--- config.mk ---
export PLATFORM = asap7
export DESIGN_NAME = csr_arbiter
export DESIGN_NICKNAME = d
export VERILOG_FILES = /design/src/rtl/csr_arbiter.sv
export SDC_FILE = /design/constraint.sdc
export NUM_CORES = 1
export LEC_CHECK = 0
export ABC_CLOCK_PERIOD_IN_PS = 420
export BUFFER_PORTS_ARGS = -buffer_cell BUFx3_ASAP7_75t_R
export CAP_MARGIN = 15
export CORE_UTILIZATION = 55
export CORNER = TC
export DETAILED_ROUTE_END_ITERATION = 8
export HOLD_SLACK_MARGIN = 8.0
export PLACE_DENSITY = 0.87
export SETUP_SLACK_MARGIN = 40.0
export SYNTH_ARGS = -nofsm -noshare
export SYNTH_HDL_FRONTEND = slang
export SYNTH_SLANG_ARGS = --single-unit
export TNS_END_PERCENT = 30
--- constraint.sdc ---
# times in ps, capacitances in fF
create_clock -name clk_i -period 420 [get_ports clk_i]
set_clock_uncertainty 5 [all_clocks]
set_input_delay 84 -clock clk_i [delete_from_list [all_inputs] [get_ports clk_i]]
set_output_delay 84 -clock clk_i [all_outputs]
set_load 1 [all_outputs]
--- src/rtl/csr_arbiter.sv ---
// csr_arbiter: two-requester round-robin front end for a simple CSR port.
// One request is in flight at a time. Writes hold csr_we_o for WR_HOLD cycles
// and then keep address/data stable for WR_GAP more cycles. Reads hold
// csr_re_o for RD_WAIT cycles and capture csr_rdata_i on the last of them.
// Each transaction completes with a one-cycle done pulse to its requester.
module csr_arbiter #(
    parameter int ADDR_WIDTH = 7,
    parameter int DATA_WIDTH = 8,
    parameter int WR_HOLD    = 4,
    parameter int WR_GAP     = 4,
    parameter int RD_WAIT    = 3
) (
    input  logic                  clk_i,
    input  logic                  rst_i,

    input  logic                  req0_valid_i,
    input  logic                  req0_we_i,
    input  logic [ADDR_WIDTH-1:0] req0_addr_i,
    input  logic [DATA_WIDTH-1:0] req0_wdata_i,
    output logic                  req0_ready_o,
    output logic                  req0_done_o,
    output logic [DATA_WIDTH-1:0] req0_rdata_o,

    input  logic                  req1_valid_i,
    input  logic                  req1_we_i,
    input  logic [ADDR_WIDTH-1:0] req1_addr_i,
    input  logic [DATA_WIDTH-1:0] req1_wdata_i,
    output logic                  req1_ready_o,
    output logic                  req1_done_o,
    output logic [DATA_WIDTH-1:0] req1_rdata_o,

    output logic [ADDR_WIDTH-1:0] csr_addr_o,
    output logic [DATA_WIDTH-1:0] csr_wdata_o,
    output logic                  csr_we_o,
    output logic                  csr_re_o,
    input  logic [DATA_WIDTH-1:0] csr_rdata_i,

    output logic                  busy_o
);

    typedef enum logic [2:0] {
        S_IDLE   = 3'd0,
        S_WR_ACT = 3'd1,
        S_WR_GAP = 3'd2,
        S_RD_ACT = 3'd3,
        S_DONE   = 3'd4
    } state_e;

    // Counter reload values: a phase of N cycles counts N-1 down to 0.
    localparam logic [3:0] WR_HOLD_LD = 4'(WR_HOLD - 1);
    localparam logic [3:0] WR_GAP_LD  = 4'(WR_GAP - 1);
    localparam logic [3:0] RD_WAIT_LD = 4'(RD_WAIT - 1);

    state_e                state_q, state_d;
    logic [3:0]            cnt_q, cnt_d;
    logic                  idx_q;       // requester owning the transaction in flight
    logic                  last_q;      // requester served most recently
    logic [ADDR_WIDTH-1:0] addr_q;
    logic [DATA_WIDTH-1:0] wdata_q;

    // Per-requester views of the request ports, so the selection logic can index them.
    logic [1:0]            valid_vec;
    logic [1:0]            we_vec;
    logic [ADDR_WIDTH-1:0] addr_vec  [2];
    logic [DATA_WIDTH-1:0] wdata_vec [2];
    logic [1:0]            gnt_vec;
    logic [1:0]            ready_vec;
    logic [1:0]            done_vec;

    logic                  accept;
    logic                  acc_idx;
    logic                  acc_we;
    logic                  rd_capture;

    assign valid_vec    = {req1_valid_i, req0_valid_i};
    assign we_vec       = {req1_we_i, req0_we_i};
    assign addr_vec[0]  = req0_addr_i;
    assign addr_vec[1]  = req1_addr_i;
    assign wdata_vec[0] = req0_wdata_i;
    assign wdata_vec[1] = req1_wdata_i;

    // Round-robin: a lone valid always wins; on a tie the requester not served last wins.
    assign gnt_vec[0] = valid_vec[0] & (~valid_vec[1] | last_q);
    assign gnt_vec[1] = valid_vec[1] & (~valid_vec[0] | ~last_q);

    // Ready is only offered in IDLE, so acceptance is simply IDLE plus any grant.
    assign accept  = (state_q == S_IDLE) && (gnt_vec != 2'b00);
    assign acc_idx = gnt_vec[1];
    assign acc_we  = we_vec[acc_idx];

    // Read data is sampled at the edge that ends the final RD_ACT cycle.
    assign rd_capture = (state_q == S_RD_ACT) && (cnt_q == 4'd0);

    // State and counter register.
    always_ff @(posedge clk_i) begin
        if (rst_i) begin
            state_q <= S_IDLE;
            cnt_q   <= 4'd0;
        end else begin
            state_q <= state_d;
            cnt_q   <= cnt_d;
        end
    end

    // Next-state and counter logic; inputs are only looked at in IDLE.
    always_comb begin
        state_d = state_q;
        cnt_d   = cnt_q;
        case (state_q)
            S_IDLE: begin
                if (accept) begin
                    if (acc_we) begin
                        state_d = S_WR_ACT;
                        cnt_d   = WR_HOLD_LD;
                    end else begin
                        state_d = S_RD_ACT;
                        cnt_d   = RD_WAIT_LD;
                    end
                end
            end
            S_WR_ACT: begin
                if (cnt_q == 4'd0) begin
                    state_d = S_WR_GAP;
                    cnt_d   = WR_GAP_LD;
                end else begin
                    cnt_d = cnt_q - 4'd1;
                end
            end
            S_WR_GAP: begin
                if (cnt_q == 4'd0) begin
                    state_d = S_DONE;
                end else begin
                    cnt_d = cnt_q - 4'd1;
                end
            end
            S_RD_ACT: begin
                if (cnt_q == 4'd0) begin
                    state_d = S_DONE;
                end else begin
                    cnt_d = cnt_q - 4'd1;
                end
            end
            S_DONE: begin
                state_d = S_IDLE;
            end
            default: begin
                state_d = S_IDLE;
                cnt_d   = 4'd0;
            end
        endcase
    end

    // Latch the accepted request; address/data stay put until the next acceptance.
    always_ff @(posedge clk_i) begin
        if (rst_i) begin
            addr_q  <= '0;
            wdata_q <= '0;
            idx_q   <= 1'b0;
            last_q  <= 1'b1;
        end else if (accept) begin
            addr_q  <= addr_vec[acc_idx];
            wdata_q <= wdata_vec[acc_idx];
            idx_q   <= acc_idx;
            last_q  <= acc_idx;
        end
    end

    // Per-requester read-data holding registers; only the owner's read updates them.
    genvar gi;
    generate
        for (gi = 0; gi < 2; gi++) begin : g_req
            logic [DATA_WIDTH-1:0] rdata_q;

            // Capture read data for this requester at the end of its read.
            always_ff @(posedge clk_i) begin
                if (rst_i) begin
                    rdata_q <= '0;
                end else if (rd_capture && (idx_q == 1'(gi))) begin
                    rdata_q <= csr_rdata_i;
                end
            end
        end
    endgenerate

    // Outputs decoded from the current state.
    always_comb begin
        csr_we_o  = 1'b0;
        csr_re_o  = 1'b0;
        busy_o    = 1'b1;
        ready_vec = 2'b00;
        done_vec  = 2'b00;
        case (state_q)
            S_IDLE: begin
                busy_o    = 1'b0;
                ready_vec = gnt_vec;
            end
            S_WR_ACT: csr_we_o = 1'b1;
            S_RD_ACT: csr_re_o = 1'b1;
            S_DONE: begin
                done_vec[idx_q] = 1'b1;
            end
            default: begin
                busy_o = 1'b1;
            end
        endcase
    end

    assign req0_ready_o = ready_vec[0];
    assign req1_ready_o = ready_vec[1];
    assign req0_done_o  = done_vec[0];
    assign req1_done_o  = done_vec[1];
    assign req0_rdata_o = g_req[0].rdata_q;
    assign req1_rdata_o = g_req[1].rdata_q;
    assign csr_addr_o   = addr_q;
    assign csr_wdata_o  = wdata_q;

endmodule

==> summary.md, run 1 <==
| Metric | Value |
|---|---|
| Commonest non-fill, non-tap cell in the layout | `BUFx3` |
| CTS HTree Levels | `2` |
| Final Max Tran Viols | `0` |
| Sequential cell area fraction in the yosys report | `between 30% and 40%` |
| Worst vdd ir | `3160 uV` |
| Actual slew at the worst max-slew pin | `210 ps` |
| Initial core utilization | `57.7%` |
| Leak pwr | `35.3 nW` |
| Post-route cell area | `36.9 um^2` |
| Critical path's slowest cell | `DFFHQNx1` |
| Port buffer count | `81` |
| Antenna Violating Nets Remaining | `0` |
| Clock transition at path regs | `35 ps` |
| Die W | `9.30 um` |
| Critical Path Start Type | `flop` |
| Nets | `approximately 360` |
| Status | `completed` |
| Final Hold Fails | `0` |
| Area after DPL | `between 30 and 40 um^2` |
| Post-DP HPWL | `443 um` |
| CP top delay family | `flip-flops` |
| GP Congestion | `a little over 0.5` |
| Post-Syn Area | `29.3 um^2` |
| Final wirelength | `575 um` |
| Synth warnings | `1` |
| WP data required | `about 330 ps` |
| Largest stage delay on the critical path | `92 ps` |
| Iteration-0 DRC Markers | `43` |
| Critical path arrival | `~270 ps` |
| GRT overflow | `0` |
| RSZ-0062 raised after global routing | `no` |
| Critical path, cell by cell | `AND3x1 -> INVx1 -> AOI211x1 -> BUFx3` |
| DRC | `0` |
| Cell Pwr Density | `12,300 nW/um^2` |
| I/O pins | `82` |
| Max Freq | `2.77 GHz` |
| Std-Cell Core Area | `50.8 um^2` |
| GRT Total Usage | `roughly 8.3%` |
| Row count | `26` |
| Postcts setup bufs | `0` |
| Period utilisation layout | `85.9%` |
| Drt via density | `6.23` |
| Die height | `slightly above 9 um` |
| Worst Hold Launch | `rst_i` |
| First-pass detailed-route iteration total | `3` |
| Synth unique cells | `23` |
| HP Class | `in -> reg` |
| TritonCTS clock tree | `built` |
| Commonest cells after routing, fill and taps aside | `BUFx3 (82), INVx1 (44), DFFHQNx1 (40)` |
| Hold-fix buffers, CTS | `0` |
| Pwr Total | `between 0.4 and 0.5 mW` |
| Total CTS buffers | `5` |
| CTS Sinks | `40` |
| CP Buf/Inv Count | `2` |
| Register area | `11.7 um^2` |
| Final setup viols | `0` |
| Synthesized area per cell | `approximately 0.12 um^2` |
| Average wire per standard cell | `1.58 um` |
| Post-Route Setup TNS | `0 ps` |
| Synth Net Count | `284` |
| Post-CTS resize count | `0` |
| CP Class | `reg -> out` |
| Yosys reg bits | `40` |
| Ant. Diodes | `0` |
| Full die area | `around 87 um^2` |
| WHS | `42.1 ps` |
| CP Max Fanout | `12` |
| Vias | `between 2,000 and 2,500` |
| First-pass GRT wire length | `951 um` |
| Worst-Skew Late Latency | `53 ps` |
| Vias in the first global route | `2,247` |
| Largest net degree at the start of global routing | `40` |
| Worst setup EP type | `output pin` |
| Bufs on Longest Clock Path | `2` |
| Area Overhead vs Synth | `25.6%` |
| Final min period | `361 ps` |
| Area of the multi-input gates | `14.0 um^2` |
| Syn Inst Count | `between 200 and 250` |
| Slew margin rel. | `34.5%` |
| Share of layout cells above drive strength 1 | `48.2%` |
| Maxcap violations | `0` |
| Critical R2R Launch | `state_q[1]$_SDFFE_PP0P_` |
| Clock root buffer | `BUFx2` |
| Fillers | `roughly 260` |
| Crit path from | `state_q[2]$_SDFFE_PP0P_` |
per-layer routing:
metal	GRT usage (%)	routed length, um	up-vias
M7	0	0	-
M6	0	0	0
M5	4.31	36	0
M4	4.03	64	48
M3	15.5	255	140
M2	17.1	219	1139
M1	-	-	947
kinds of logic (layout without fill, tap and decap cells):
family / after synthesis / after routing / share of synthesized area [%]
simple gates: 56 / 56 / 17.4
compound gates: 84 / 84 / 30.2
flops: 40 / 40 / 39.8
buf+inv: 60 / 133 / 12.6
registers in the layout, summed over array words and instances (netlist names):
signal / cells
cnt_q: 4
csr_addr_o: 7
csr_wdata_o: 8
idx_q: 1
last_q: 1
req0_rdata_o: 8
req1_rdata_o: 8
state_q: 3
where the power goes:
part	leakage, nW	switching [mW]	total, mW	internal (mW)
Clock	0.614	0.0345	0.0553	0.0208
Sequential	8.92	0.0181	0.179	0.160
Combinational	25.7	0.100	0.220	0.120
Total	35.3	0.153	0.454	0.301
final timing paths:
check | cells after the start | slack (ps) | endpoint
hold reg to reg | 2 | 67 | cnt_q[3]$_SDFFE_PP0P_
setup / recovery | 4 | 59 | req0_ready_o
hold / removal | 3 | 42 | state_q[2]$_SDFFE_PP0P_
setup reg to reg | 5 | 122 | req1_rdata_o[2]$_SDFFE_PP0P_
cell usage after synthesis, drive strengths merged:
master,number,area share [%]
OR3,3,0.89
AOI211,2,1.2
AND4,1,0.35
OR2,1,0.30
INV,44,6.6
DFFHQN,40,40
AO32,2,0.80
OAI21,3,1.2
AO21,35,10
AOI21,2,0.80
BUF,16,6.0
NOR2,1,0.30
OA211,34,14
OR4,2,0.70
AND2,19,5.7
AO221,1,0.55
NAND2,21,6.5
OA21,5,1.7
AND3,8,2.8
area by class of cell:
type	count	share of cell area (%)
inverters	44	5.22
clock buffers	7	1.62
multi-input cells	140	37.9
well taps	52	4.11
repair buffers	82	19.5
flip-flops and latches	40	31.6
stage by stage:
step | std cells | utilization (%) | setup WS (ps)
2_1_floorplan | 240 | - | 142
5_1_grt | 365 | 72.6 | 50.1
3_3_place_gp | 358 | 71.4 | 117
4_1_cts | 365 | 72.6 | 59.1
3_5_place_dp | 358 | 71.4 | 114
6_report | 365 | 72.6 | 59.3
worst min-delay path, stage by stage:
cell   delay (ps)
BUFx3          14
OR3x1          14
INVx1           6
Note: power is estimated with default switching activity, not from simulation.
==> run 2: changes to the inputs <==
- CORE_ASPECT_RATIO: not set -> 0.6
- CORE_UTILIZATION: 55 -> 30
- PLACE_DENSITY: 0.87 -> not set
- REMOVE_ABC_BUFFERS: not set -> 1
==> summary.md, run 2 (synthesized netlist as in run 1, its figures left out) <==
| Metric | Value |
|---|---|
| Clock transition at path regs | `25 ps (was 35 ps)` |
| WP data required | `331 ps (about the same)` |
| Core Util, Final | `39.1% (was 72.6%)` |
| CTS Sinks | `40 (unchanged)` |
| Period utilisation layout | `84.6% (was 85.9%)` |
| Worst vdd ir | `2420 uV (was 3160 uV)` |
| Share of layout cells above drive strength 1 | `48.6% (was 48.2%)` |
| First-pass detailed-route iteration total | `3 (unchanged)` |
| Critical path, cell by cell | `AND3x1 -> INVx1 -> AOI211x1 -> BUFx3 (unchanged)` |
| Worst setup EP type | `output pin (unchanged)` |
| Bufs on Longest Clock Path | `2 (unchanged)` |
| Final min period | `355 ps (was 361 ps)` |
| GP Congestion | `0.519 (was 0.514)` |
| Worst-Skew Late Latency | `57 ps (was 53 ps)` |
| Vias | `2,286 (was 2,274)` |
| Pwr Total | `0.482 mW (was 0.454 mW)` |
| CP Buf/Inv Count | `2 (unchanged)` |
| Critical R2R Launch | `state_q[2]$_SDFFE_PP0P_ (was state_q[1]$_SDFFE_PP0P_)` |
| Nets | `358 (was 357)` |
| Row count | `28 (was 26)` |
| Port buffer count | `81 (unchanged)` |
| Initial core utilization | `30.6% (was 57.7%)` |
| Critical path's slowest cell | `DFFHQNx1 (unchanged)` |
| Antenna Violating Nets Remaining | `0 (unchanged)` |
| Full die area | `143 um^2 (was 86.5 um^2)` |
| DRC | `0 (unchanged)` |
| Largest stage delay on the critical path | `90 ps (was 92 ps)` |
| Critical Path Start Type | `flop (unchanged)` |
| Actual slew at the worst max-slew pin | `140 ps (was 210 ps)` |
| Average wire per standard cell | `1.73 um (was 1.58 um)` |
| Total CTS buffers | `5 (unchanged)` |
| Clock power frac | `17.2% (was 12.2%)` |
| Internal power | `0.326 mW (was 0.301 mW)` |
| Post-DP HPWL | `490 um (was 443 um)` |
| Sw Ratio | `32.3% (was 33.7%)` |
| Die W | `14.8 um (was 9.30 um)` |
| WHS | `41.0 ps (was 42.1 ps)` |
| Switching power | `0.155 mW (was 0.153 mW)` |
| Final Max Tran Viols | `0 (unchanged)` |
| CP Class | `reg -> out (unchanged)` |
| Slew margin rel. | `56.4% (was 34.5%)` |
| Vias in the first global route | `2,079 (was 2,247)` |
| Ant. Diodes | `0 (unchanged)` |
| Die height | `9.66 um (was 9.30 um)` |
| Post-Route Setup TNS | `0 ps (unchanged)` |
| Final Hold Fails | `0 (unchanged)` |
| Leak pwr | `36.1 nW (was 35.3 nW)` |
| Maxcap violations | `0 (unchanged)` |
| Postcts setup bufs | `0 (unchanged)` |
| Hold-fix buffers, CTS | `0 (unchanged)` |
| Drt via density | `6.16 (was 6.23)` |
| CP top delay family | `flip-flops (unchanged)` |
| Std-Cell Core Area | `95.9 um^2 (was 50.8 um^2)` |
| GRT overflow | `0 (unchanged)` |
| Sequential power share | `37.2% (was 39.4%)` |
| TritonCTS clock tree | `built (unchanged)` |
| Final setup viols | `0 (unchanged)` |
| Commonest cells after routing, fill and taps aside | `BUFx3 (83), INVx1 (44), DFFHQNx1 (40) (was BUFx3 (82), INVx1 (44), DFFHQNx1 (40))` |
| Post-CTS resize count | `0 (unchanged)` |
| Combinational power share | `45.6% (was 48.4%)` |
| I/O pins | `82 (unchanged)` |
| Final wirelength | `643 um (was 575 um)` |
| Commonest non-fill, non-tap cell in the layout | `BUFx3 (unchanged)` |
| CP Max Fanout | `12 (unchanged)` |
| Cell Pwr Density | `12,800 nW/um^2 (was 12,300 nW/um^2)` |
| Worst Hold Launch | `rst_i (unchanged)` |
| Max Freq | `2.81 GHz (was 2.77 GHz)` |
| Largest net degree at the start of global routing | `40 (unchanged)` |
| First-pass GRT wire length | `1010 um (was 951 um)` |
| HP Class | `in -> reg (unchanged)` |
| Status | `completed (unchanged)` |
| GRT Total Usage | `5.67% (was 8.31%)` |
| Area Overhead vs Synth | `27.8% (was 25.6%)` |
| Iteration-0 DRC Markers | `77 (was 43)` |
| RSZ-0062 raised after global routing | `no (unchanged)` |
| Clock root buffer | `BUFx4 (was BUFx2)` |
| Critical path arrival | `266 ps (was 272 ps)` |
| CTS HTree Levels | `2 (unchanged)` |
| Crit path from | `state_q[2]$_SDFFE_PP0P_ (unchanged)` |
## run 2: power by group through the flow
stage | combinational, mW | clock (mW) | sequential (mW)
after floorplan | 0.154 | 0 | 0.182
after global placement | 0.221 | 0 | 0.185
after detailed placement | 0.221 | 0 | 0.184
after CTS | 0.222 | 0.0840 | 0.179
after global routing | 0.233 | 0.0881 | 0.181
final | 0.220 | 0.0830 | 0.179
## run 2: worst reg2reg max path: stages (launching register included)
cell	delay (ps)
DFFHQNx1	87
AND3x1	51
BUFx3	42
NAND2x1	61
AND2x2	37
OA21x2	20
## run 2: area by class of cell
class,count,area (um^2)
clock buffer,8,1.04
fill,457,58.4
sequential,40,11.7
tap,56,1.63
inverter,44,1.92
timing repair buffer,83,7.26
multi-input combinational,140,14.0
## run 2: per-layer routing
| metal | GRT usage [%] | routed length, um |
|---|---|---|
| M7 | 0 | 0 |
| M6 | 0 | 0 |
| M5 | 1.56 | 24 |
| M4 | 4.64 | 103 |
| M3 | 8.16 | 226 |
| M2 | 13.8 | 289 |
## run 2: path summary, 6_finish.rpt
kind                                           endpoint  slack, ps  cells after the start
worst max-delay path                       req0_ready_o         65                      4
worst min-delay path            state_q[2]$_SDFFE_PP0P_         41                      3
worst max register to register       idx_q$_SDFFE_PP0P_        106                      5
worst min register to register    cnt_q[3]$_SDFFE_PP0P_         67                      2
## run 2: stage by stage
step | worst slack [ps] | instance area (um^2) | cells
6_report | 64.7 | 37.5 | 371
5_1_grt | 54.1 | 37.5 | 371
4_1_cts | 65.2 | 37.5 | 371
3_5_place_dp | 108 | 36.5 | 363
3_3_place_gp | 112 | 36.5 | 363
2_1_floorplan | 115 | 27.6 | 224
==> run 3: changes to the inputs <==
- ABC_CLOCK_PERIOD_IN_PS: 420 -> 360
- clock period: 420 -> 360 ps (I/O delays scaled with it)
==> summary.md, run 3 (synthesized netlist as in run 1, its figures left out) <==
| Metric | Value |
|---|---|
| Status | `completed (unchanged)` |
| Period utilisation layout | `85.5%` |
| Nets | `364 (was 358)` |
| DR WL M3 | `231 um (was 226 um)` |
| First-pass GRT wire length | `1030 um (was 1010 um)` |
| Critical path's slowest cell | `DFFHQNx1 (unchanged)` |
| Largest stage delay on the critical path | `70 ps (was 90 ps)` |
| GR Layer Usage M4 | `5.43% (was 4.64%)` |
| Worst vdd ir | `2970 uV (was 2420 uV)` |
| Leak pwr | `36.6 nW (was 36.1 nW)` |
| Critical Path Start Type | `flop (unchanged)` |
| Fillers | `510 (was 457)` |
| Post-route setup slack | `52.3 ps (was 64.7 ps)` |
| GP Congestion | `0.506 (was 0.519)` |
| RSZ-0062 raised after global routing | `yes (was no)` |
| GRT overflow | `0 (unchanged)` |
| Average wire per standard cell | `1.73 um (about the same)` |
| Final min period | `308 ps` |
| M2 Wirelength | `288 um (was 289 um)` |
| Ant. Diodes | `0 (unchanged)` |
| Vias | `2,324 (was 2,286)` |
| Grt M2 use | `14.1% (was 13.8%)` |
| First-pass detailed-route iteration total | `2 (was 3)` |
| Slew margin rel. | `55.2% (was 56.4%)` |
| Final wirelength | `654 um (was 643 um)` |
| GRT M3 Usage | `8.16% (unchanged)` |
| Final Hold Fails | `0 (unchanged)` |
| Core Util, Final | `39.4% (was 39.1%)` |
| Hold-fix buffers, CTS | `0 (unchanged)` |
| Place WS | `49.1 ps (was 108 ps)` |
| GRT Total Usage | `5.89% (was 5.67%)` |
| CP top delay family | `flip-flops (unchanged)` |
| Worst setup EP type | `output pin (unchanged)` |
| Actual slew at the worst max-slew pin | `143 ps (was 140 ps)` |
| Row count | `28 (unchanged)` |
| Drt via density | `6.16 (about the same)` |
| WP data required | `283 ps (was 331 ps)` |
| Clock transition at path regs | `23 ps (was 25 ps)` |
| Placed cell count | `364 (was 363)` |
| Die W | `14.8 um (unchanged)` |
| Post-Route Setup TNS | `0 ps (unchanged)` |
| R2R Setup Slk | `65 ps (was 106 ps)` |
| Clock root buffer | `BUFx4 (unchanged)` |
| I/O pins | `82 (unchanged)` |
| Initial core utilization | `30.6% (unchanged)` |
| Maxcap violations | `0 (unchanged)` |
| Busiest grt layer | `M2 (unchanged)` |
| Final Max Tran Viols | `0 (unchanged)` |
| Max Freq | `3.25 GHz` |
| Total CTS buffers | `5 (unchanged)` |
| CP Buf/Inv Count | `2 (unchanged)` |
| Worst-Skew Late Latency | `56 ps (was 57 ps)` |
| Full die area | `143 um^2 (unchanged)` |
| Commonest non-fill, non-tap cell in the layout | `BUFx3 (unchanged)` |
| Bufs on Longest Clock Path | `2 (unchanged)` |
| DRC | `0 (unchanged)` |
| Cell Pwr Density | `14,600 nW/um^2 (was 12,800 nW/um^2)` |
| Critical path, cell by cell | `AND3x2 -> INVx1 -> AOI211x1 -> BUFx3 (was AND3x1 -> INVx1 -> AOI211x1 -> BUFx3)` |
| Critical path arrival | `231 ps (was 266 ps)` |
| Final setup viols | `0 (unchanged)` |
| Iteration-0 DRC Markers | `90 (was 77)` |
| Std-Cell Core Area | `95.9 um^2 (unchanged)` |
| CTS HTree Levels | `2 (unchanged)` |
| CTS Sinks | `40 (unchanged)` |
| Die height | `9.66 um (unchanged)` |
| Antenna Violating Nets Remaining | `0 (unchanged)` |
| HP Class | `in -> reg (unchanged)` |
| CP Max Fanout | `8 (was 12)` |
| Post-DP HPWL | `493 um (was 490 um)` |
| Vias in the first global route | `2,170 (was 2,079)` |
| Area Overhead vs Synth | `28.9% (was 27.8%)` |
| Commonest cells after routing, fill and taps aside | `BUFx3 (89), INVx1 (44), DFFHQNx1 (38) (was BUFx3 (83), INVx1 (44), DFFHQNx1 (40))` |
| M4 wire length | `113 um (was 103 um)` |
| Fin cells | `377 (was 371)` |
| CP Class | `reg -> out (unchanged)` |
| Port buffer count | `81 (unchanged)` |
| TritonCTS clock tree | `built (unchanged)` |
| Share of layout cells above drive strength 1 | `50.5% (was 48.6%)` |
| Largest net degree at the start of global routing | `24 (was 40)` |
## run 3: cell types whose count changed in the layout (fill, tap and decap cells not counted)
cell | before | now
AND3x2 | 0 | 1
AND3x1 | 7 | 6
DFFHQNx2 | 0 | 2
DFFHQNx1 | 40 | 38
BUFx10 | 2 | 0
BUFx3 | 83 | 89
BUFx2 | 0 | 2
## run 3: per-layer routing
layer | share of wire [%] | up-vias
M1 | - | 962
M7 | 0 | -
M3 | 35 | 153
M2 | 44 | 1173
M4 | 17 | 36
M6 | 0 | 0
M5 | 3.2 | 0
## run 3: power breakdown
group	leakage (nW)	internal [mW]	total (mW)	switching, mW
clock network	0.870	0.0357	0.0773	0.0416
registers	9.03	0.188	0.207	0.0187
logic	26.7	0.147	0.267	0.120
total	36.6	0.370	0.551	0.181
## run 3: final cells by class
class | count | area, um^2 | share of cell area [%]
Inverter | 44 | 1.92 | 5.09
Multi-Input combinational cell | 140 | 14.0 | 37.0
Sequential cell | 40 | 11.7 | 30.9
Clock buffer | 8 | 0.773 | 2.04
Tap cell | 56 | 1.63 | 4.32
Timing Repair Buffer | 89 | 7.79 | 20.6
## run 3: what timing repair did
action / 4_1_cts / 5_1_grt
setup buffers: 1 / 4
cloned: 0 / 0
pin swaps: 0 / 1
setup endpoints to repair: 3 / 2
gates resized for setup: 2 / 1
## run 3: final timing paths
check | from | to | cells past startpoint
setup / recovery | state_q[1]$_SDFFE_PP0P_ | req0_ready_o | 4
hold / removal | rst_i | state_q[2]$_SDFFE_PP0P_ | 3
setup reg to reg | cnt_q[0]$_SDFFE_PP0P_ | req0_rdata_o[3]$_SDFFE_PP0P_ | 5
hold reg to reg | cnt_q[3]$_SDFFE_PP0P_ | cnt_q[3]$_SDFFE_PP0P_ | 2
## run 3: worst register-to-register path, stage delays in order, from the launching register on
cell and delay [ps]:
DFFHQNx1 69, AND3x4 38, NAND2x2 17, OR4x1 91, NAND2x1 33, OA211x2 30
## run 3: per-stage QoR
step / total power [mW] / instance area [um^2] / hold WS [ps]
2_1_floorplan: 0.392 / 27.6 / 64.7
3_3_place_gp: 0.473 / 36.6 / 67.9
3_5_place_dp: 0.473 / 36.6 / 68.8
4_1_cts: 0.549 / 37.4 / 25.6
5_1_grt: 0.574 / 37.8 / 26.3
6_report: 0.551 / 37.8 / 27.4
